==> config.mk <==
export PLATFORM = ihp-sg13g2
export DESIGN_NAME = lv_fv_pattern_gen_flat
export DESIGN_NICKNAME = d
export VERILOG_FILES = /design/src/rtl/lv_fv_pattern_pkg.sv /design/src/rtl/lv_fv_pattern_gen_if.sv /design/src/rtl/lv_fv_pattern_pix.sv /design/src/rtl/lv_fv_pattern_gen.sv /design/src/flat_wrapper.sv
export SDC_FILE = /design/constraint.sdc
export NUM_CORES = 1
export LEC_CHECK = 0
export ABC_AREA = 0
export BUFFER_PORTS_ARGS = -buffer_cell sg13g2_buf_2
export CAP_MARGIN = 10
export CORE_MARGIN = 30
export CORE_UTILIZATION = 45
export CTS_BUF_LIST = sg13g2_buf_4
export CTS_CLUSTER_DIAMETER = 200
export DETAILED_ROUTE_END_ITERATION = 6
export PLACE_DENSITY = 0.65
export SLEW_MARGIN = 25
export SYNTH_ARGS = -nofsm -noshare
export SYNTH_HDL_FRONTEND = slang
export SYNTH_SLANG_ARGS = --single-unit
==> constraint.sdc <==
create_clock -name clk -period 2.7 [get_ports clk]
set_input_delay 0.135 -clock clk [delete_from_list [all_inputs] [get_ports clk]]
set_output_delay 0.135 -clock clk [all_outputs]
set_load 0.005 [all_outputs]
==> src/rtl/lv_fv_pattern_pkg.sv <==
// Shared types for the lv_fv_data pattern generator: FSM states, pattern
// selection codes and the colour-bar lookup.
package lv_fv_pattern_pkg;

    typedef logic [23:0] rgb_t;

    typedef enum logic [2:0] {
        ST_IDLE    = 3'd0,
        ST_F_PRE   = 3'd1,
        ST_ACT     = 3'd2,
        ST_H_BLANK = 3'd3,
        ST_F_POST  = 3'd4,
        ST_V_BLANK = 3'd5
    } state_e;

    typedef enum logic [1:0] {
        PAT_SOLID   = 2'd0,
        PAT_BARS    = 2'd1,
        PAT_RAMP    = 2'd2,
        PAT_CHECKER = 2'd3
    } pat_e;

    localparam int NUM_BARS = 8;

    // Bars run left to right from white down to black.
    function automatic rgb_t bar_colour(input logic [2:0] idx);
        rgb_t c;
        case (idx)
            3'd0:    c = 24'hFFFFFF;
            3'd1:    c = 24'hFFFF00;
            3'd2:    c = 24'h00FFFF;
            3'd3:    c = 24'h00FF00;
            3'd4:    c = 24'hFF00FF;
            3'd5:    c = 24'hFF0000;
            3'd6:    c = 24'h0000FF;
            default: c = 24'h000000;
        endcase
        return c;
    endfunction

    function automatic int max4(input int a, input int b, input int c, input int d);
        int m;
        m = a;
        if (b > m) m = b;
        if (c > m) m = c;
        if (d > m) m = d;
        return m;
    endfunction

endpackage

==> src/rtl/lv_fv_pattern_gen_if.sv <==
// lv_fv_data video stream plus the generator's run/pattern controls.
interface lv_fv_pattern_gen_if;

    logic        en;
    logic [1:0]  pat_sel;
    logic [7:0]  R;
    logic [7:0]  G;
    logic [7:0]  B;
    logic        FV;
    logic        LV;
    logic        DV;
    logic [15:0] frame_cnt;
    logic        frame_done;

    modport master (
        input  en, pat_sel,
        output R, G, B, FV, LV, DV, frame_cnt, frame_done
    );

    modport slave (
        output en, pat_sel,
        input  R, G, B, FV, LV, DV, frame_cnt, frame_done
    );

endinterface

==> src/rtl/lv_fv_pattern_pix.sv <==
// Combinational pixel colour for the active pixel at (x, y); the caller
// registers the result.
module lv_fv_pattern_pix
    import lv_fv_pattern_pkg::*;
#(
    parameter rgb_t SOLID = 24'hFF0000
) (
    input  pat_e       pat_i,
    input  logic [7:0] x_i,
    input  logic       y4_i,
    input  logic [2:0] bar_idx_i,
    output rgb_t       rgb_o
);

    always_comb begin
        rgb_o = '0;
        case (pat_i)
            PAT_SOLID:   rgb_o = SOLID;
            PAT_BARS:    rgb_o = bar_colour(bar_idx_i);
            PAT_RAMP:    rgb_o = {x_i, x_i, x_i};
            PAT_CHECKER: rgb_o = (x_i[4] ^ y4_i) ? 24'hFFFFFF : 24'h000000;
            default:     rgb_o = '0;
        endcase
    end

endmodule

==> src/rtl/lv_fv_pattern_gen.sv <==
// Synthetic lv_fv_data source: frame/line timing FSM with programmable
// active size and blanking, active pixels filled from a latched test pattern.
module lv_fv_pattern_gen
    import lv_fv_pattern_pkg::*;
#(
    parameter int   ACT_W   = 640,
    parameter int   ACT_H   = 480,
    parameter int   FV_PRE  = 4,
    parameter int   H_BLANK = 16,
    parameter int   FV_POST = 4,
    parameter int   V_BLANK = 32,
    parameter rgb_t SOLID   = 24'hFF0000
) (
    input  logic                clk,
    input  logic                rst,
    lv_fv_pattern_gen_if.master vid
);

    localparam int XW   = $clog2(ACT_W);
    localparam int YW   = (ACT_H > 1) ? $clog2(ACT_H) : 1;
    localparam int BPB  = ACT_W / NUM_BARS;
    localparam int BW   = (BPB > 1) ? $clog2(BPB) : 1;
    localparam int MAXB = max4(FV_PRE, H_BLANK, FV_POST, V_BLANK);
    localparam int CW   = $clog2(MAXB + 1);

    localparam logic [XW-1:0] X_LAST   = XW'(ACT_W - 1);
    localparam logic [YW-1:0] Y_LAST   = YW'(ACT_H - 1);
    localparam logic [BW-1:0] BAR_LAST = BW'(BPB - 1);
    localparam logic [CW-1:0] PRE_LAST = CW'(FV_PRE - 1);
    localparam logic [CW-1:0] HBL_LAST = CW'(H_BLANK - 1);
    localparam logic [CW-1:0] PST_LAST = CW'(FV_POST - 1);
    localparam logic [CW-1:0] VBL_LAST = CW'(V_BLANK - 1);

    state_e        state_q;
    pat_e          pat_q;
    logic [CW-1:0] cnt_q;
    logic [XW-1:0] x_q;
    logic [YW-1:0] y_q;
    logic [BW-1:0] bar_cnt_q;
    logic [2:0]    bar_idx_q;
    logic [15:0]   frame_cnt_q;

    rgb_t          rgb_q;
    logic          fv_q;
    logic          lv_q;
    logic          dv_q;
    logic          frame_done_q;

    rgb_t          pix_d;
    logic [7:0]    pix_x;
    logic          pix_y4;

    assign pix_x = 8'(x_q);

    generate
        if (YW > 4) begin : g_y4
            assign pix_y4 = y_q[4];
        end else begin : g_no_y4
            assign pix_y4 = 1'b0;
        end
    endgenerate

    lv_fv_pattern_pix #(
        .SOLID (SOLID)
    ) u_pix (
        .pat_i     (pat_q),
        .x_i       (pix_x),
        .y4_i      (pix_y4),
        .bar_idx_i (bar_idx_q),
        .rgb_o     (pix_d)
    );

    // Outputs are a registered image of the current state, so the stream
    // trails the FSM by one cycle (en seen at edge k -> FV from edge k+1).
    always_ff @(posedge clk) begin
        if (rst) begin
            state_q      <= ST_IDLE;
            pat_q        <= PAT_SOLID;
            cnt_q        <= '0;
            x_q          <= '0;
            y_q          <= '0;
            bar_cnt_q    <= '0;
            bar_idx_q    <= '0;
            frame_cnt_q  <= '0;
            rgb_q        <= '0;
            fv_q         <= 1'b0;
            lv_q         <= 1'b0;
            dv_q         <= 1'b0;
            frame_done_q <= 1'b0;
        end else begin
            fv_q         <= (state_q != ST_IDLE) && (state_q != ST_V_BLANK);
            lv_q         <= (state_q == ST_ACT);
            dv_q         <= (state_q == ST_ACT);
            rgb_q        <= (state_q == ST_ACT) ? pix_d : '0;
            frame_done_q <= (state_q == ST_V_BLANK) && (cnt_q == VBL_LAST);

            case (state_q)
                ST_IDLE: begin
                    if (vid.en) begin
                        state_q     <= ST_F_PRE;
                        cnt_q       <= '0;
                        pat_q       <= pat_e'(vid.pat_sel);
                        frame_cnt_q <= frame_cnt_q + 1'b1;
                    end
                end

                ST_F_PRE: begin
                    if (cnt_q == PRE_LAST) begin
                        state_q   <= ST_ACT;
                        cnt_q     <= '0;
                        x_q       <= '0;
                        y_q       <= '0;
                        bar_cnt_q <= '0;
                        bar_idx_q <= '0;
                    end else begin
                        cnt_q <= cnt_q + 1'b1;
                    end
                end

                ST_ACT: begin
                    if (x_q == X_LAST) begin
                        x_q       <= '0;
                        bar_cnt_q <= '0;
                        bar_idx_q <= '0;
                        cnt_q     <= '0;
                        state_q   <= (y_q == Y_LAST) ? ST_F_POST : ST_H_BLANK;
                    end else begin
                        x_q <= x_q + 1'b1;
                        // Bar index advances every ACT_W/8 pixels without a divider.
                        if (bar_cnt_q == BAR_LAST) begin
                            bar_cnt_q <= '0;
                            bar_idx_q <= bar_idx_q + 1'b1;
                        end else begin
                            bar_cnt_q <= bar_cnt_q + 1'b1;
                        end
                    end
                end

                ST_H_BLANK: begin
                    if (cnt_q == HBL_LAST) begin
                        state_q <= ST_ACT;
                        cnt_q   <= '0;
                        y_q     <= y_q + 1'b1;
                    end else begin
                        cnt_q <= cnt_q + 1'b1;
                    end
                end

                ST_F_POST: begin
                    if (cnt_q == PST_LAST) begin
                        state_q <= ST_V_BLANK;
                        cnt_q   <= '0;
                    end else begin
                        cnt_q <= cnt_q + 1'b1;
                    end
                end

                ST_V_BLANK: begin
                    if (cnt_q == VBL_LAST) begin
                        cnt_q <= '0;
                        // en is only honoured here, so a frame is never cut short.
                        if (vid.en) begin
                            state_q     <= ST_F_PRE;
                            pat_q       <= pat_e'(vid.pat_sel);
                            frame_cnt_q <= frame_cnt_q + 1'b1;
                        end else begin
                            state_q <= ST_IDLE;
                        end
                    end else begin
                        cnt_q <= cnt_q + 1'b1;
                    end
                end

                default: begin
                    state_q <= ST_IDLE;
                    cnt_q   <= '0;
                end
            endcase
        end
    end

    assign vid.R          = rgb_q[23:16];
    assign vid.G          = rgb_q[15:8];
    assign vid.B          = rgb_q[7:0];
    assign vid.FV         = fv_q;
    assign vid.LV         = lv_q;
    assign vid.DV         = dv_q;
    assign vid.frame_cnt  = frame_cnt_q;
    assign vid.frame_done = frame_done_q;

endmodule

==> src/flat_wrapper.sv <==
// flat-port wrapper written by rule: the top's interface ports become plain ports
module lv_fv_pattern_gen_flat import lv_fv_pattern_pkg::*;
#(
    parameter int   ACT_W   = 640,
    parameter int   ACT_H   = 480,
    parameter int   FV_PRE  = 4,
    parameter int   H_BLANK = 16,
    parameter int   FV_POST = 4,
    parameter int   V_BLANK = 32,
    parameter rgb_t SOLID   = 24'hFF0000
)
  (clk, rst, vid_en, vid_pat_sel, vid_R, vid_G, vid_B, vid_FV, vid_LV, vid_DV, vid_frame_cnt, vid_frame_done);
  lv_fv_pattern_gen_if vid_i ();
  input  logic clk;
  input  logic rst;
  input wire logic [$bits(vid_i.en)-1:0] vid_en;
  input wire logic [$bits(vid_i.pat_sel)-1:0] vid_pat_sel;
  output wire logic [$bits(vid_i.R)-1:0] vid_R;
  output wire logic [$bits(vid_i.G)-1:0] vid_G;
  output wire logic [$bits(vid_i.B)-1:0] vid_B;
  output wire logic [$bits(vid_i.FV)-1:0] vid_FV;
  output wire logic [$bits(vid_i.LV)-1:0] vid_LV;
  output wire logic [$bits(vid_i.DV)-1:0] vid_DV;
  output wire logic [$bits(vid_i.frame_cnt)-1:0] vid_frame_cnt;
  output wire logic [$bits(vid_i.frame_done)-1:0] vid_frame_done;
  assign vid_i.en = vid_en;
  assign vid_i.pat_sel = vid_pat_sel;
  assign vid_R = vid_i.R;
  assign vid_G = vid_i.G;
  assign vid_B = vid_i.B;
  assign vid_FV = vid_i.FV;
  assign vid_LV = vid_i.LV;
  assign vid_DV = vid_i.DV;
  assign vid_frame_cnt = vid_i.frame_cnt;
  assign vid_frame_done = vid_i.frame_done;
  lv_fv_pattern_gen #(.ACT_W(ACT_W), .ACT_H(ACT_H), .FV_PRE(FV_PRE), .H_BLANK(H_BLANK), .FV_POST(FV_POST), .V_BLANK(V_BLANK), .SOLID(SOLID)) u_core (.clk(clk), .rst(rst), .vid(vid_i));
endmodule
After elaboration in Yosys (flattened, before gate mapping)
Cells that the tools add are included.

Input bits: 5. Output and inout port bits: 44. Logic and storage cells: 103. Register bits after elaboration: 83.

Eq/ne operators: 28. Add/sub/neg operators: 6. Bitwise gates (word level): 2. Mux-type cells: 38. Reduce and logical (&&, ||, !) cells: 17.

Operators by type and width (number): $pmux W24 S7 (1); $pmux W24 S4 (1); $mux W16 (2); $pmux W16 S2 (1); $mux W3 (10); $mux W6 (5); $pmux W6 S5 (1); $mux W24 (1); $mux W7 (3); $mux W10 (2); $pmux W10 S2 (1); $mux W9 (2); $pmux W3 S6 (1); $pmux W9 S2 (1); $add A16 B1 Y16 const B (1); $eq A3 B3 Y1 const B (5); $pmux W7 S2 (1); $eq A3 B2 Y1 const B (4); $add A10 B1 Y10 const B (1); $eq A10 B10 Y1 const B (1); $add A9 B1 Y9 const B (1); $eq A9 B9 Y1 const B (1); $add A7 B1 Y7 const B (1); $eq A7 B7 Y1 const B (1); other kinds (26) (42).

Longest topological paths before layout
Gate-level depths: netlist of run 1.

Depth in word-level cells: 4. Depth in mapped cells: 9. Depth with buffers taken out: 5.

By module
A second synthesis of run 1 with hierarchy kept.

Cell total of the unflattened synthesis: 523. Area, all modules: 8507.5 sq um.

Modules (own cells, without submodules): lv_fv_pattern_gen (area an instance 7919.6 sq um, instances 1, cells each 462, sequential area each 4066.1 sq um); lv_fv_pattern_pix (area an instance 587.8 sq um, instances 1, cells each 61, sequential area each 0.0 sq um).

Least setup slack after synthesis of run 1
OpenSTA, ideal clock, no wires.

Kind: register to register. Start point: register u_core.x_q[0]. End point: register u_core.state_q[1]. Library setup time: 0.125 ns. Slack: 1.512 ns. Data required time: 2.575 ns. Arrival: 1.063 ns. Clock period less this slack: 1.188 ns. Stages on the path, launching flop included: 9. Buffers on the path: 3. Path through: dfrbpq_1 > buf_8 > and4_1 > buf_8 > and4_1 > buf_2 > a21oi_2 > nor4_1 > o21ai_1.

Word-level cells in the longest chain between the ends: 3.

Ends and longest elaborated chain: from (decl) (RTL line lv_fv_pattern_gen.sv:37) `logic [XW-1:0] x_q;`; from (signal assigned) (RTL line lv_fv_pattern_gen.sv:128) `x_q <= x_q + 1'b1;`; $eq A10 B10 Y1 (RTL line lv_fv_pattern_gen.sv:121) `if (x_q == X_LAST) begin`; $ne A2 B2 Y1 (no line); $reduce_and A6 Y1 (no line); to (signal assigned) (RTL line lv_fv_pattern_gen.sv:126) `state_q <= (y_q == Y_LAST) ? ST_F_POST : ST_H_BLANK;`; to (decl) (RTL line lv_fv_pattern_gen.sv:34) `state_e state_q;`.

No other way between the ends. A chain may end at the register's enable or synchronous reset.

Worst setup path in the final report of run 1
Start point: register u_core.cnt_q[0]. End point: register u_core.pat_q[1].

Word-level cells in the longest chain between the ends: 3.

Ends and longest elaborated chain: from (decl) (RTL line lv_fv_pattern_gen.sv:36) `logic [CW-1:0] cnt_q;`; from (signal assigned) (RTL line lv_fv_pattern_gen.sv:116) `cnt_q <= cnt_q + 1'b1;`; from (signal assigned) (RTL line lv_fv_pattern_gen.sv:145) `cnt_q <= cnt_q + 1'b1;`; from (signal assigned) (RTL line lv_fv_pattern_gen.sv:154) `cnt_q <= cnt_q + 1'b1;`; $eq A6 B5 Y1 (RTL line lv_fv_pattern_gen.sv:159) `if (cnt_q == VBL_LAST) begin`; $ne A2 B2 Y1 (no line); $reduce_and A2 Y1 (no line); to (signal assigned) (RTL line lv_fv_pattern_gen.sv:102) `pat_q <= pat_e'(vid.pat_sel);`; to (signal assigned) (RTL line lv_fv_pattern_gen.sv:164) `pat_q <= pat_e'(vid.pat_sel);`; to (decl) (RTL line lv_fv_pattern_gen.sv:35) `pat_e pat_q;`.

No other way between the ends.

==> results of run 1 <==
-- report_power, final --
part	internal [uW]	switching (uW)
sequential	1690	18.0
clock	244	297
combinational	51.9	109
total	1990	424
-- cells by family (layout without fill, tap and decap cells) --
kind of cell | after synthesis | count (layout) | share of synthesized area
xor+xnor | 14 | 14 | 0.02529
buf+inv | 58 | 124 | 0.06843
simple gates | 196 | 196 | 0.2310
compound gates | 122 | 122 | 0.1434
mux | 11 | 11 | 0.02484
flops | 83 | 83 | 0.5061
other cells | 1 | 83 | 0.0009034
-- layout by cell type, fill, tap and decap left out --
cell type,n
sg13g2_and3_1,2
sg13g2_a22oi_1,3
sg13g2_or3_1,15
sg13g2_dfrbpq_1,83
sg13g2_tiehi,83
sg13g2_nor3_1,10
sg13g2_and2_1,11
sg13g2_nand3b_1,5
sg13g2_nor2b_1,21
sg13g2_nor3_2,3
sg13g2_a21oi_1,55
sg13g2_nand2b_1,6
sg13g2_or4_1,2
sg13g2_or2_1,3
sg13g2_nor2_1,48
sg13g2_nand2_1,26
sg13g2_nand4_1,9
sg13g2_nand3_1,17
sg13g2_inv_1,32
sg13g2_buf_4,17
sg13g2_xor2_1,7
sg13g2_nor4_2,3
sg13g2_buf_1,27
sg13g2_a221oi_1,2
sg13g2_nor2_2,1
sg13g2_a21o_1,5
sg13g2_xnor2_1,7
sg13g2_o21ai_1,55
sg13g2_a21oi_2,2
sg13g2_buf_2,48
sg13g2_and4_1,5
sg13g2_mux2_1,11
sg13g2_nand2_2,1
sg13g2_nor4_1,8
-- tightest hold or removal path: stages --
cell and delay [ns]:
sg13g2_buf_2 0.07, sg13g2_or2_1 0.12, sg13g2_nor2_1 0.05
-- sequential cells by signal (all words and copies together) (netlist names), 2 cells and up --
| register | cells |
|---|---|
| u_core.state_q | 3 |
| u_core.x_q | 10 |
| u_core.y_q | 9 |
| u_core.bar_idx_q | 3 |
| u_core.vid.frame_cnt | 16 |
| u_core.pat_q | 2 |
| u_core.cnt_q | 6 |
| u_core.rgb_q | 24 |
| u_core.bar_cnt_q | 7 |
-- layout make-up --
class,count,area [um2],area share
sequential,83,4066,0.4453
multi-input combinational,343,3411,0.3735
timing repair buffer,75,631.4,0.06914
tie,83,602.4,0.06596
clock buffer,17,246.8,0.02702
inverter,19,103.4,0.01133
clock inverter,13,70.76,0.007749
-- layer usage --
metal	global-route usage	up-vias
Metal3	0.08148	52
Metal5	0	-
Metal1	-	1935
Metal2	0.1289	1582
Metal4	0	0
-- per-stage QoR --
stage,power [uW],area (um2)
3_5_place_dp,1895,8814
2_1_floorplan,1861,8629
3_3_place_gp,1891,8814
5_1_grt,2505,9132
4_1_cts,2442,9132
6_report,2416,9132
-- Yosys cell counts, types with 6 or more instances --
| library cell | count |
|---|---|
| sg13g2_nand2b_1 | 6 |
| sg13g2_xor2_1 | 7 |
| sg13g2_nor2_1 | 48 |
| sg13g2_nand3_1 | 17 |
| sg13g2_a21oi_1 | 55 |
| sg13g2_buf_1 | 16 |
| sg13g2_nand4_1 | 9 |
| sg13g2_buf_2 | 13 |
| sg13g2_dfrbpq_1 | 83 |
| sg13g2_and2_1 | 11 |
| sg13g2_xnor2_1 | 7 |
| sg13g2_inv_1 | 19 |
| sg13g2_mux2_1 | 11 |
| sg13g2_nor3_1 | 10 |
| sg13g2_or3_1 | 15 |
| sg13g2_nor2b_1 | 21 |
| sg13g2_o21ai_1 | 55 |
| sg13g2_nand2_1 | 26 |
| sg13g2_nor4_1 | 8 |
-- path summary, 6_finish.rpt --
path / startpoint / end / slack (ns)
min: rst / u_core.y_q[4] / 0.12
min reg2reg: u_core.bar_idx_q[2] / u_core.bar_idx_q[2] / 0.32
max: u_core.cnt_q[0] / u_core.pat_q[1] / 1.18
max reg2reg: u_core.cnt_q[0] / u_core.pat_q[1] / 1.18
==> impl_results.rst, run 1 <==
.. list-table::
   :header-rows: 1

   * - Metric
     - Value
   * - # rows
     - 35
   * - Sinks on the clock net
     - 83
   * - Clock-pin slew on the worst setup and hold paths
     - 0.05 ns
   * - Portion of the post-synthesis area used by sequential elements
     - 0.5061
   * - Post-placement cell count
     - 603
   * - Depth of the critical timing path with buffers and inverters included
     - 6
   * - Final layout net count
     - 627
   * - Library cell occupying the most area in the post-synthesis netlist
     - sg13g2_dfrbpq_1
   * - Largest delay share family, worst path
     - simple AND/OR/NAND/NOR gates
   * - Endpoint required time on the critical path
     - 2.87 ns
   * - Cell type of the slowest stage on the worst timing path
     - sg13g2_o21ai_1
   * - Number of iterations in the first detailed-routing pass
     - 4
   * - Top Ports
     - 49
   * - Critical-path cell list
     - nand3b_1 -> buf_1 -> nor3_2 -> o21ai_1 -> mux2_1 -> and2_1
   * - Routed wire per std cell
     - 21.95 um
   * - Highest Signal Layer
     - Metal4
   * - Class of the tightest hold or removal check
     - in2reg
   * - Final Max Slew Viols
     - 0
   * - Final Util
     - 0.5191
   * - First-pass GRT wire length
     - 22.13 mm
   * - Pin count of the biggest net entering global routing
     - 17
   * - Cts hold-fix bufs
     - 0
   * - Overall routed net length
     - 13.89 mm
   * - Pwr per Cell Area
     - 264.5 nW/um2
   * - Peak per-stage delay on the critical path
     - 0.25 ns
   * - Inserted Clock Buffers
     - 17
   * - Initial Util
     - 0.4567
   * - Clock latency on the worst-skew pair
     - 0.29 ns
   * - Buffers and inverters on the worst path
     - 1
   * - DRT antenna net count
     - 0
   * - RePlAce Congestion
     - 0.5118
   * - Width of the die
     - 193.6 um
   * - Via count
     - 3,569
   * - Share of final-layout standard cells stronger than drive strength 1
     - 0.1185
   * - DP Worst Slack
     - 1.213 ns
   * - Diode insertion count for antenna repair
     - 0
   * - Flops & latches, synth
     - 83
   * - Total leakage power
     - 0.5574 uW
   * - Area of the core
     - 17,590 um2
   * - DRC marker count from the first detailed-route iteration
     - 183
   * - Dominant synthesized flop cell
     - sg13g2_dfrbpq_1
   * - Biggest fanout along the worst timing path
     - 8
   * - WP data arrival
     - 1.70 ns
   * - Port Buffers
     - 48
   * - Final setup margin
     - 1.175 ns
   * - Number of distinct library cell variants in the gate-level netlist after synthesis
     - 36
   * - Cell Area, Synth
     - 8034 um2
   * - Type of destination of the critical path
     - register
   * - Number of vias per cell
     - 5.638
   * - Sort of element at the start of the critical path
     - register
   * - Bufs on Longest Clock Path
     - 2
   * - Final worst hold slack
     - 0.1181 ns
   * - Die outline area
     - 37,490 um2
   * - Via count of the first global-routing pass
     - 3,568
   * - Post CTS Setup Buffer Count
     - 0
   * - Highest achievable clock rate
     - 655.9 MHz
   * - Min-Delay Path Depth
     - 3
   * - Setup repair after global routing missed its margin
     - false
   * - DRC violations left
     - 0
   * - Peak supply drop
     - 2.714 mV
   * - Transition at the pin with the smallest max-transition slack
     - 0.4105 ns
   * - Type of the setup path with the least slack
     - reg2reg
   * - Metal4 wirelength from detailed routing
     - 309 um
   * - Deepest level of the CTS H-tree
     - 4
   * - Number of max-fanout violations in the final report
     - 1
   * - Max-Slew Margin vs Limit
     - 0.8363
   * - Metal2 Routed Length
     - 7.350 mm
   * - Filler cell count
     - 1,019
   * - Area share of the leading cell type in the synthesized netlist
     - 0.5061
   * - Total global routing track utilization
     - 0.05134
   * - Count of final setup violators
     - 0
   * - Number of tap instances
     - 0
   * - Cell count of the worst reg-to-reg path
     - 6
   * - Outcome
     - finished, violations left
   * - Final worst path period share
     - 0.5647
   * - Syn. warnings
     - 1
   * - Initial antenna violation count
     - 0
   * - Gr ovfl total
     - 0
   * - Height of the die
     - 193.6 um
   * - Violations in the final reports
     - fanout limit
   * - Area Growth Syn to Fin
     - 13.66%
   * - Master cell of the clock root buffer
     - sg13g2_buf_4
   * - Number of violations of the max-capacitance limit
     - 0
   * - Syn Inst Count
     - 485
   * - Clk_skew
     - 0.006687 ns
   * - Post-Syn Area per Cell
     - 16.57 um2
   * - Top cells by area in the synthesized netlist
     - sg13g2_dfrbpq_1 (51%), sg13g2_a21oi_1 (6.2%), sg13g2_o21ai_1 (6.2%)
   * - Routed length on Metal3
     - 6.233 mm
   * - TritonCTS clock tree
     - done
   * - Number of gates resized after CTS
     - 0
   * - Post-route insts no fill
     - 633
   * - Post-detailed-placement half-perimeter wirelength
     - 10.68 mm
   * - Total Negative Setup Slacks
     - 0 ns
   * - Final hold vios
     - 0
   * - Final critical-path required period
     - 1.525 ns
No activity file was read; power rests on OpenSTA's default activity.
==> run 2: changes to the inputs <==
--- a/config.mk
+++ b/config.mk
@@ -5,7 +5,7 @@
 export SDC_FILE = /design/constraint.sdc
 export NUM_CORES = 1
 export LEC_CHECK = 0
-export ABC_AREA = 0
+export ABC_AREA = 1
 export BUFFER_PORTS_ARGS = -buffer_cell sg13g2_buf_2
 export CAP_MARGIN = 10
 export CORE_MARGIN = 30
@@ -13,7 +13,7 @@
 export CTS_BUF_LIST = sg13g2_buf_4
 export CTS_CLUSTER_DIAMETER = 200
 export DETAILED_ROUTE_END_ITERATION = 6
-export PLACE_DENSITY = 0.65
+export PLACE_DENSITY = 0.69
 export SLEW_MARGIN = 25
 export SYNTH_ARGS = -nofsm -noshare
 export SYNTH_HDL_FRONTEND = slang
==> constraint.sdc (replaced) <==
create_clock -name clk -period 1.4 [get_ports clk]
set_input_delay 0.07 -clock clk [delete_from_list [all_inputs] [get_ports clk]]
set_output_delay 0.07 -clock clk [all_outputs]
set_load 0.005 [all_outputs]
==> impl_results.rst, run 2 <==
.. list-table::
   :header-rows: 1

   * - Metric
     - Value
   * - Dominant synthesized flop cell
     - sg13g2_dfrbpq_1
   * - Cell Area, Synth
     - 7073 um2 (-12%)
   * - Sort of element at the start of the critical path
     - register
   * - Highest-count cells in the layout ignoring fill and taps
     - sg13g2_tiehi (83), sg13g2_dfrbpq_1 (79), sg13g2_a21oi_1 (72)
   * - Type of the setup path with the least slack
     - reg2reg
   * - RePlAce Congestion
     - 0.4952 (-3.2%)
   * - Combined area of the multi-input logic cells
     - 2691 um2 (-21%)
   * - Die outline area
     - 34,360 um2 (-8.3%)
   * - Initial Util
     - 0.4543 (-0.002418)
   * - TritonCTS clock tree
     - done
   * - List of most frequent post-synthesis cells
     - sg13g2_dfrbpq_1 (83), sg13g2_a21oi_1 (72), sg13g2_nand2_1 (42)
   * - Design area
     - 8881 um2 (-2.7%)
   * - Clock latency on the worst-skew pair
     - 0.29 ns (about the same)
   * - Number of vias per cell
     - 5.273 (-6.5%)
   * - Deepest level of the CTS H-tree
     - 4 (unchanged)
   * - Endpoint required time on the critical path
     - 1.57 ns (-1.30 ns)
   * - Portion of the post-synthesis area used by sequential elements
     - 0.5749 (+0.06882)
   * - Class of the tightest hold or removal check
     - in2reg
   * - R2R Path Start
     - u_core.x_q[2]
   * - Number of max-fanout violations in the final report
     - 1 (unchanged)
   * - Final worst path period share
     - 0.9538 (+0.3891)
   * - Total Negative Setup Slacks
     - 0 ns (unchanged)
   * - Syn Inst Count
     - 434 (-11%)
   * - Outcome
     - finished, violations left
   * - Pwr per Cell Area
     - 607.3 nW/um2 (+130%)
   * - Final layout net count
     - 639 (+1.9%)
   * - Final setup margin
     - 0.06463 ns (-1.111 ns)
   * - Post-placement cell count
     - 588 (-2.5%)
   * - Post-detailed-placement half-perimeter wirelength
     - 10.28 mm (-3.8%)
   * - Sequential cell area in the final layout
     - 4073 um2 (+0.18%)
   * - Top Ports
     - 49 (unchanged)
   * - Library cell occupying the most area in the post-synthesis netlist
     - sg13g2_dfrbpq_1
   * - DRC marker count from the first detailed-route iteration
     - 161 (-12%)
   * - Post-route insts no fill
     - 645 (+1.9%)
   * - Violations in the final reports
     - fanout limit
   * - Area of the core
     - 15,570 um2 (-12%)
   * - Inserted Clock Buffers
     - 17 (unchanged)
   * - Number of violations of the max-capacitance limit
     - 0 (unchanged)
   * - Number of iterations in the first detailed-routing pass
     - 4 (unchanged)
   * - Number of tap instances
     - 0 (unchanged)
   * - Max-Slew Margin vs Limit
     - 0.8530 (+0.01673)
   * - Clk_skew
     - 0.005850 ns (-0.0008373 ns)
   * - Area share of the leading cell type in the synthesized netlist
     - 0.5749 (+0.06882)
   * - Largest register by flop count
     - u_core.rgb_q
   * - Metal4 wirelength from detailed routing
     - 388 um (+26%)
   * - DRC violations left
     - 0 (unchanged)
   * - Type of destination of the critical path
     - register
   * - Via count of the first global-routing pass
     - 3,342 (-6.3%)
   * - Diode insertion count for antenna repair
     - 0 (unchanged)
   * - DRT antenna net count
     - 0 (unchanged)
   * - Height of the die
     - 185.4 um (-4.3%)
   * - Sinks on the clock net
     - 83 (unchanged)
   * - Origin of the worst min-delay path
     - vid_en
   * - Biggest fanout along the worst timing path
     - 3 (-5)
   * - WP data arrival
     - 1.51 ns (-0.19 ns)
   * - Count of final setup violators
     - 0 (unchanged)
   * - Width of the die
     - 185.4 um (-4.3%)
   * - Routed wire per std cell
     - 20.67 um (-5.8%)
   * - Port Buffers
     - 48 (unchanged)
   * - Bufs on Longest Clock Path
     - 2 (unchanged)
   * - Final critical-path required period
     - 1.335 ns (-0.1894 ns)
   * - Pin count of the biggest net entering global routing
     - 17 (unchanged)
   * - Clock-pin slew on the worst setup and hold paths
     - 0.05 ns (about the same)
   * - # rows
     - 33 (-5.7%)
   * - Share of final-layout standard cells stronger than drive strength 1
     - 0.1628 (+0.04431)
   * - Initial antenna violation count
     - 0 (unchanged)
   * - Filler cell count
     - 874 (-14%)
   * - Via count
     - 3,401 (-4.7%)
   * - Post-Syn Area per Cell
     - 16.30 um2 (-1.6%)
   * - Number of distinct library cell variants in the gate-level netlist after synthesis
     - 31 (-14%)
   * - Area Growth Syn to Fin
     - 25.58%
   * - Top cells by area in the synthesized netlist
     - sg13g2_dfrbpq_1 (57%), sg13g2_a21oi_1 (9.2%), sg13g2_nor3_1 (4.4%)
   * - Flip-flop count of the largest register, all copies and words added
     - 24 (unchanged)
   * - Gr ovfl total
     - 0 (unchanged)
   * - Highest achievable clock rate
     - 748.9 MHz (+14%)
   * - Transition at the pin with the smallest max-transition slack
     - 0.3686 ns (-0.04195 ns)
   * - Syn. warnings
     - 1 (unchanged)
   * - Routed length on Metal3
     - 5.509 mm (-12%)
   * - Metal2 Routed Length
     - 7.433 mm (+1.1%)
   * - Most common cell after layout, fill and taps aside
     - sg13g2_tiehi
   * - DP Worst Slack
     - -0.01299 ns (-1.226 ns)
   * - Final Max Slew Viols
     - 0 (unchanged)
   * - Most numerous cell in the Yosys netlist
     - sg13g2_dfrbpq_1
   * - Total global routing track utilization
     - 0.05227 (+0.0009271)
   * - Flops & latches, synth
     - 83 (unchanged)
   * - Final hold vios
     - 0 (unchanged)
   * - Post-detailed-placement cell area
     - 8274 um2 (-6.1%)
   * - Master cell of the clock root buffer
     - sg13g2_buf_4
   * - CP Launch Point
     - u_core.x_q[2]
   * - Total leakage power
     - 0.4492 uW (-19%)
   * - First-pass GRT wire length
     - 20.63 mm (-6.8%)
   * - Overall routed net length
     - 13.33 mm (-4.0%)
   * - Peak supply drop
     - 9.774 mV (+260%)
==> run 2: cell count changes in the layout (fill, tap and decap cells not counted), sizes merged, moves of 10 or more <==
cell / change
a21oi: +16
o21ai: -27
nor3: +23
mux2: -11
nand2: +20
inv: +26
nor2b: -10
or3: -15
buf: +35
==> run 2: worst paths after layout <==
check / end / slack [ns] / depth (start not counted)
setup / recovery: u_core.x_q[5] / 0.06 / 13
hold / removal: u_core.state_q[0] / 0.14 / 5
setup reg to reg: u_core.x_q[5] / 0.06 / 13
hold reg to reg: u_core.bar_cnt_q[1] / 0.30 / 2
==> run 2: layer usage <==
| metal | global-route usage | part of all wire | up-vias |
|---|---|---|---|
| Metal5 | 0 | 0 | - |
| Metal4 | 0 | 0.029 | 0 |
| Metal3 | 0.07919 | 0.41 | 75 |
| Metal2 | 0.1362 | 0.56 | 1469 |
| Metal1 | - | - | 1857 |
==> run 2: final cells by class <==
type                       instances  share of cell area
multi-input combinational        291              0.3030
timing repair buffer             113              0.1056
clock inverter                    13            0.007967
tie                               83             0.06782
sequential                        83              0.4586
inverter                          45             0.02921
clock buffer                      17             0.02778
==> run 2: where the power goes <==
| part | switching [uW] | internal, uW |
|---|---|---|
| Combinational | 577 | 280 |
| Sequential | 72.8 | 3450 |
| Clock | 542 | 471 |
==> run 2: cell families after synthesis <==
| kind of cell | after synthesis | synth area share |
|---|---|---|
| AND/OR/NAND/NOR | 178 | 0.2201 |
| AO/OA/AOI/OAI | 108 | 0.1418 |
| buffers and inverters | 59 | 0.05182 |
| other | 1 | 0.001026 |
| flip-flops | 83 | 0.5749 |
| XOR/XNOR | 5 | 0.01026 |
==> run 2: worst max-delay path: stages (launching register included) <==
cell and delay [ns]:
sg13g2_dfrbpq_1 0.19, sg13g2_nand3_1 0.11, sg13g2_nor2_2 0.07, sg13g2_nand3_1 0.13, sg13g2_buf_1 0.10, sg13g2_buf_1 0.06, sg13g2_buf_1 0.07, sg13g2_buf_1 0.06
sg13g2_buf_1 0.06, sg13g2_buf_1 0.06, sg13g2_buf_1 0.06, sg13g2_buf_1 0.07, sg13g2_a22oi_1 0.11, sg13g2_nor3_1 0.06
==> run 2: per-stage QoR <==
stage                     hold WS [ns]    util  power, uW
after CTS                       0.1155  0.5555       5379
after global routing            0.1253  0.5705       5635
final                           0.1381  0.5705       5394
after global placement          0.2718  0.5315       4341
after floorplan                 0.2106       -       4080
after detailed placement        0.2696  0.5315       4362
==> run 2: timing repair <==
item,4_1_cts,5_1_grt
hold buffers,3,0
hold endpoints to repair,7,0
setup buffers,0,24
pin swaps,2,8
setup endpoints to repair,2,24
gates cloned,0,0
resized for setup,2,14
==> run 3: changes to the inputs <==
--- a/config.mk
+++ b/config.mk
@@ -14,6 +14,7 @@
 export CTS_CLUSTER_DIAMETER = 200
 export DETAILED_ROUTE_END_ITERATION = 6
 export PLACE_DENSITY = 0.69
+export SETUP_SLACK_MARGIN = 0.3
 export SLEW_MARGIN = 25
 export SYNTH_ARGS = -nofsm -noshare
 export SYNTH_HDL_FRONTEND = slang
==> impl_results.rst, run 3 (synthesis results as in run 2) <==
.. list-table::
   :header-rows: 1

   * - Metric
     - Value
   * - Outcome
     - finished, violations left
   * - Violations in the final reports
     - fanout limit
   * - Final hold vios
     - 0 (unchanged)
   * - RePlAce Congestion
     - 0.4989 (+0.75%)
   * - Type of the setup path with the least slack
     - reg2reg
   * - Biggest fanout along the worst timing path
     - 4 (+1)
   * - Master cell of the clock root buffer
     - sg13g2_buf_4
   * - Endpoint required time on the critical path
     - 1.56 ns (about the same)
   * - Total global routing track utilization
     - 0.05885 (+0.006587)
   * - Final layout net count
     - 713 (+12%)
   * - Flip-flop count of the largest register, all copies and words added
     - 24 (unchanged)
   * - Number of vias per cell
     - 5.275 (about the same)
   * - Via count
     - 3,803 (+12%)
   * - Buffers and inverters on the worst path
     - 1 (-7)
   * - Largest register by flop count
     - u_core.rgb_q
   * - DRC marker count from the first detailed-route iteration
     - 219 (+36%)
   * - Largest delay share family, worst path
     - simple AND/OR/NAND/NOR gates
   * - Transition at the pin with the smallest max-transition slack
     - 0.4057 ns (+0.03717 ns)
   * - Share of final-layout standard cells stronger than drive strength 1
     - 0.3051 (+0.1423)
   * - Class of the tightest hold or removal check
     - in2reg
   * - Via count of the first global-routing pass
     - 3,587 (+7.3%)
   * - Area Growth Syn to Fin
     - 41.35%
   * - Bufs on Longest Clock Path
     - 2 (unchanged)
   * - Sequential cell area in the final layout
     - 4093 um2 (+0.49%)
   * - Number of max-fanout violations in the final report
     - 1 (unchanged)
   * - Die outline area
     - 34,360 um2 (unchanged)
   * - Total Negative Setup Slacks
     - 0 ns (unchanged)
   * - Highest-count cells in the layout ignoring fill and taps
     - sg13g2_buf_1 (100), sg13g2_tiehi (83), sg13g2_buf_2 (72)
   * - Top Ports
     - 49 (unchanged)
   * - Number of tap instances
     - 0 (unchanged)
   * - DRC violations left
     - 0 (unchanged)
   * - Clock-pin slew on the worst setup and hold paths
     - 0.05 ns (about the same)
   * - WP data arrival
     - 1.47 ns (-0.04 ns)
   * - Post-detailed-placement half-perimeter wirelength
     - 10.05 mm (-2.2%)
   * - Max-Slew Margin vs Limit
     - 0.8382 (-0.01482)
   * - Pwr per Cell Area
     - 580.4 nW/um2 (-4.4%)
   * - Setup repair after global routing missed its margin
     - true
   * - Clock latency on the worst-skew pair
     - 0.29 ns (about the same)
   * - Total leakage power
     - 0.4015 uW (-11%)
   * - Height of the die
     - 185.4 um (unchanged)
   * - Sinks on the clock net
     - 83 (unchanged)
   * - Total Power
     - 5802 uW (+7.6%)
   * - Overall routed net length
     - 15.23 mm (+14%)
   * - Area of the core
     - 15,570 um2 (unchanged)
   * - Initial antenna violation count
     - 0 (unchanged)
   * - DP Worst Slack
     - -0.01336 ns (-0.0003725 ns)
   * - Final worst path period share
     - 0.9365 (-0.01729)
   * - Routed wire per std cell
     - 21.12 um (+2.2%)
   * - # rows
     - 33 (unchanged)
   * - TritonCTS clock tree
     - done
   * - Final critical-path required period
     - 1.311 ns (-0.02420 ns)
   * - Number of violations of the max-capacitance limit
     - 0 (unchanged)
   * - Diode insertion count for antenna repair
     - 0 (unchanged)
   * - DRT antenna net count
     - 0 (unchanged)
   * - Highest achievable clock rate
     - 762.7 MHz (+1.8%)
   * - Most numerous cell on the critical path
     - sg13g2_nand2_2
   * - Width of the die
     - 185.4 um (unchanged)
   * - Type of destination of the critical path
     - register
   * - Count of final setup violators
     - 0 (unchanged)
   * - Deepest level of the CTS H-tree
     - 4 (unchanged)
   * - Peak supply drop
     - 16.90 mV (+73%)
   * - Sort of element at the start of the critical path
     - register
   * - Filler cell count
     - 798 (-8.7%)
   * - Peak per-stage delay on the critical path
     - 0.20 ns (about the same)
   * - Combined area of the multi-input logic cells
     - 3001 um2 (+12%)
   * - Clk_skew
     - 0.007758 ns (+0.001908 ns)
   * - Critical-path cell list
     - nand2_2 -> nor2_2 -> nand2_2 -> nor2b_2 -> nand2b_1 -> nand2_2 -> nand2_2 -> nor2b_2 -> nand2b_2 -> nor2b_2 -> buf_2 -> a21oi_2 -> nor3_2
   * - First-pass GRT wire length
     - 23.30 mm (+13%)
   * - Inserted Clock Buffers
     - 17 (unchanged)
   * - Initial Util
     - 0.4543 (unchanged)
   * - Most common cell after layout, fill and taps aside
     - sg13g2_buf_1
   * - Pin count of the biggest net entering global routing
     - 17 (unchanged)
   * - Final Max Slew Viols
     - 0 (unchanged)
   * - Final setup margin
     - 0.08884 ns (+0.02420 ns)
   * - Gr ovfl total
     - 0 (unchanged)
   * - Port Buffers
     - 48 (unchanged)
   * - Number of iterations in the first detailed-routing pass
     - 4 (unchanged)
   * - Cell type of the slowest stage on the worst timing path
     - sg13g2_dfrbpq_2
==> run 3: power breakdown <==
part | switching (uW) | internal, uW
clock | 546 | 475
combinational | 725 | 520
sequential | 78.3 | 3460
==> run 3: layout make-up <==
type,instances,area share
Sequential cell,83,0.4094
Multi-Input combinational cell,291,0.3002
Timing Repair Buffer,187,0.1675
Tie cell,83,0.06025
Inverter,45,0.02976
Clock buffer,17,0.02468
Clock inverter,15,0.008167
==> run 3: final timing paths <==
check / start / to / slack, ns / cells after the start
max: u_core.cnt_q[1] / u_core.vid.frame_cnt[8] / 0.09 / 13
min: vid_en / u_core.state_q[0] / 0.13 / 5
max reg2reg: u_core.cnt_q[1] / u_core.vid.frame_cnt[8] / 0.09 / 13
min reg2reg: u_core.bar_cnt_q[1] / u_core.bar_cnt_q[1] / 0.30 / 2
==> run 3: through the flow <==
| step | util | std cells | hold slack [ns] | area (um2) |
|---|---|---|---|---|
| after floorplan | - | 516 | 0.2106 | 7755 |
| after global routing | 0.6422 | 721 | 0.1150 | 9997 |
| after CTS | 0.6129 | 692 | 0.006607 | 9542 |
| after detailed placement | 0.5345 | 583 | 0.2770 | 8321 |
| final | 0.6422 | 721 | 0.1317 | 9997 |
| after global placement | 0.5345 | 583 | 0.2778 | 8321 |
==> run 3: timing repair <==
action / 4_1_cts / 5_1_grt
hold endpoints to repair: 5 / 1
setup buffers: 75 / 28
pin swaps: 34 / 27
gates resized for setup: 68 / 43
hold buffers: 2 / 1
setup endpoints to repair: 70 / 78
==> run 3: worst min-delay path: cells and delay by family <==
kind / cells / cell delay, ns
compound gates: 3 / 0.17
simple gates: 1 / 0.05
buf+inv: 1 / 0.06
==> run 3: metal layers <==
metal | GRT usage | wire (um) | part of all wire | vias up
Metal5 | 0 | 0 | 0 | -
Metal3 | 0.08265 | 5868 | 0.39 | 118
Metal1 | - | - | - | 2006
Metal4 | 0.001302 | 719 | 0.047 | 0
Metal2 | 0.1604 | 8641 | 0.57 | 1679
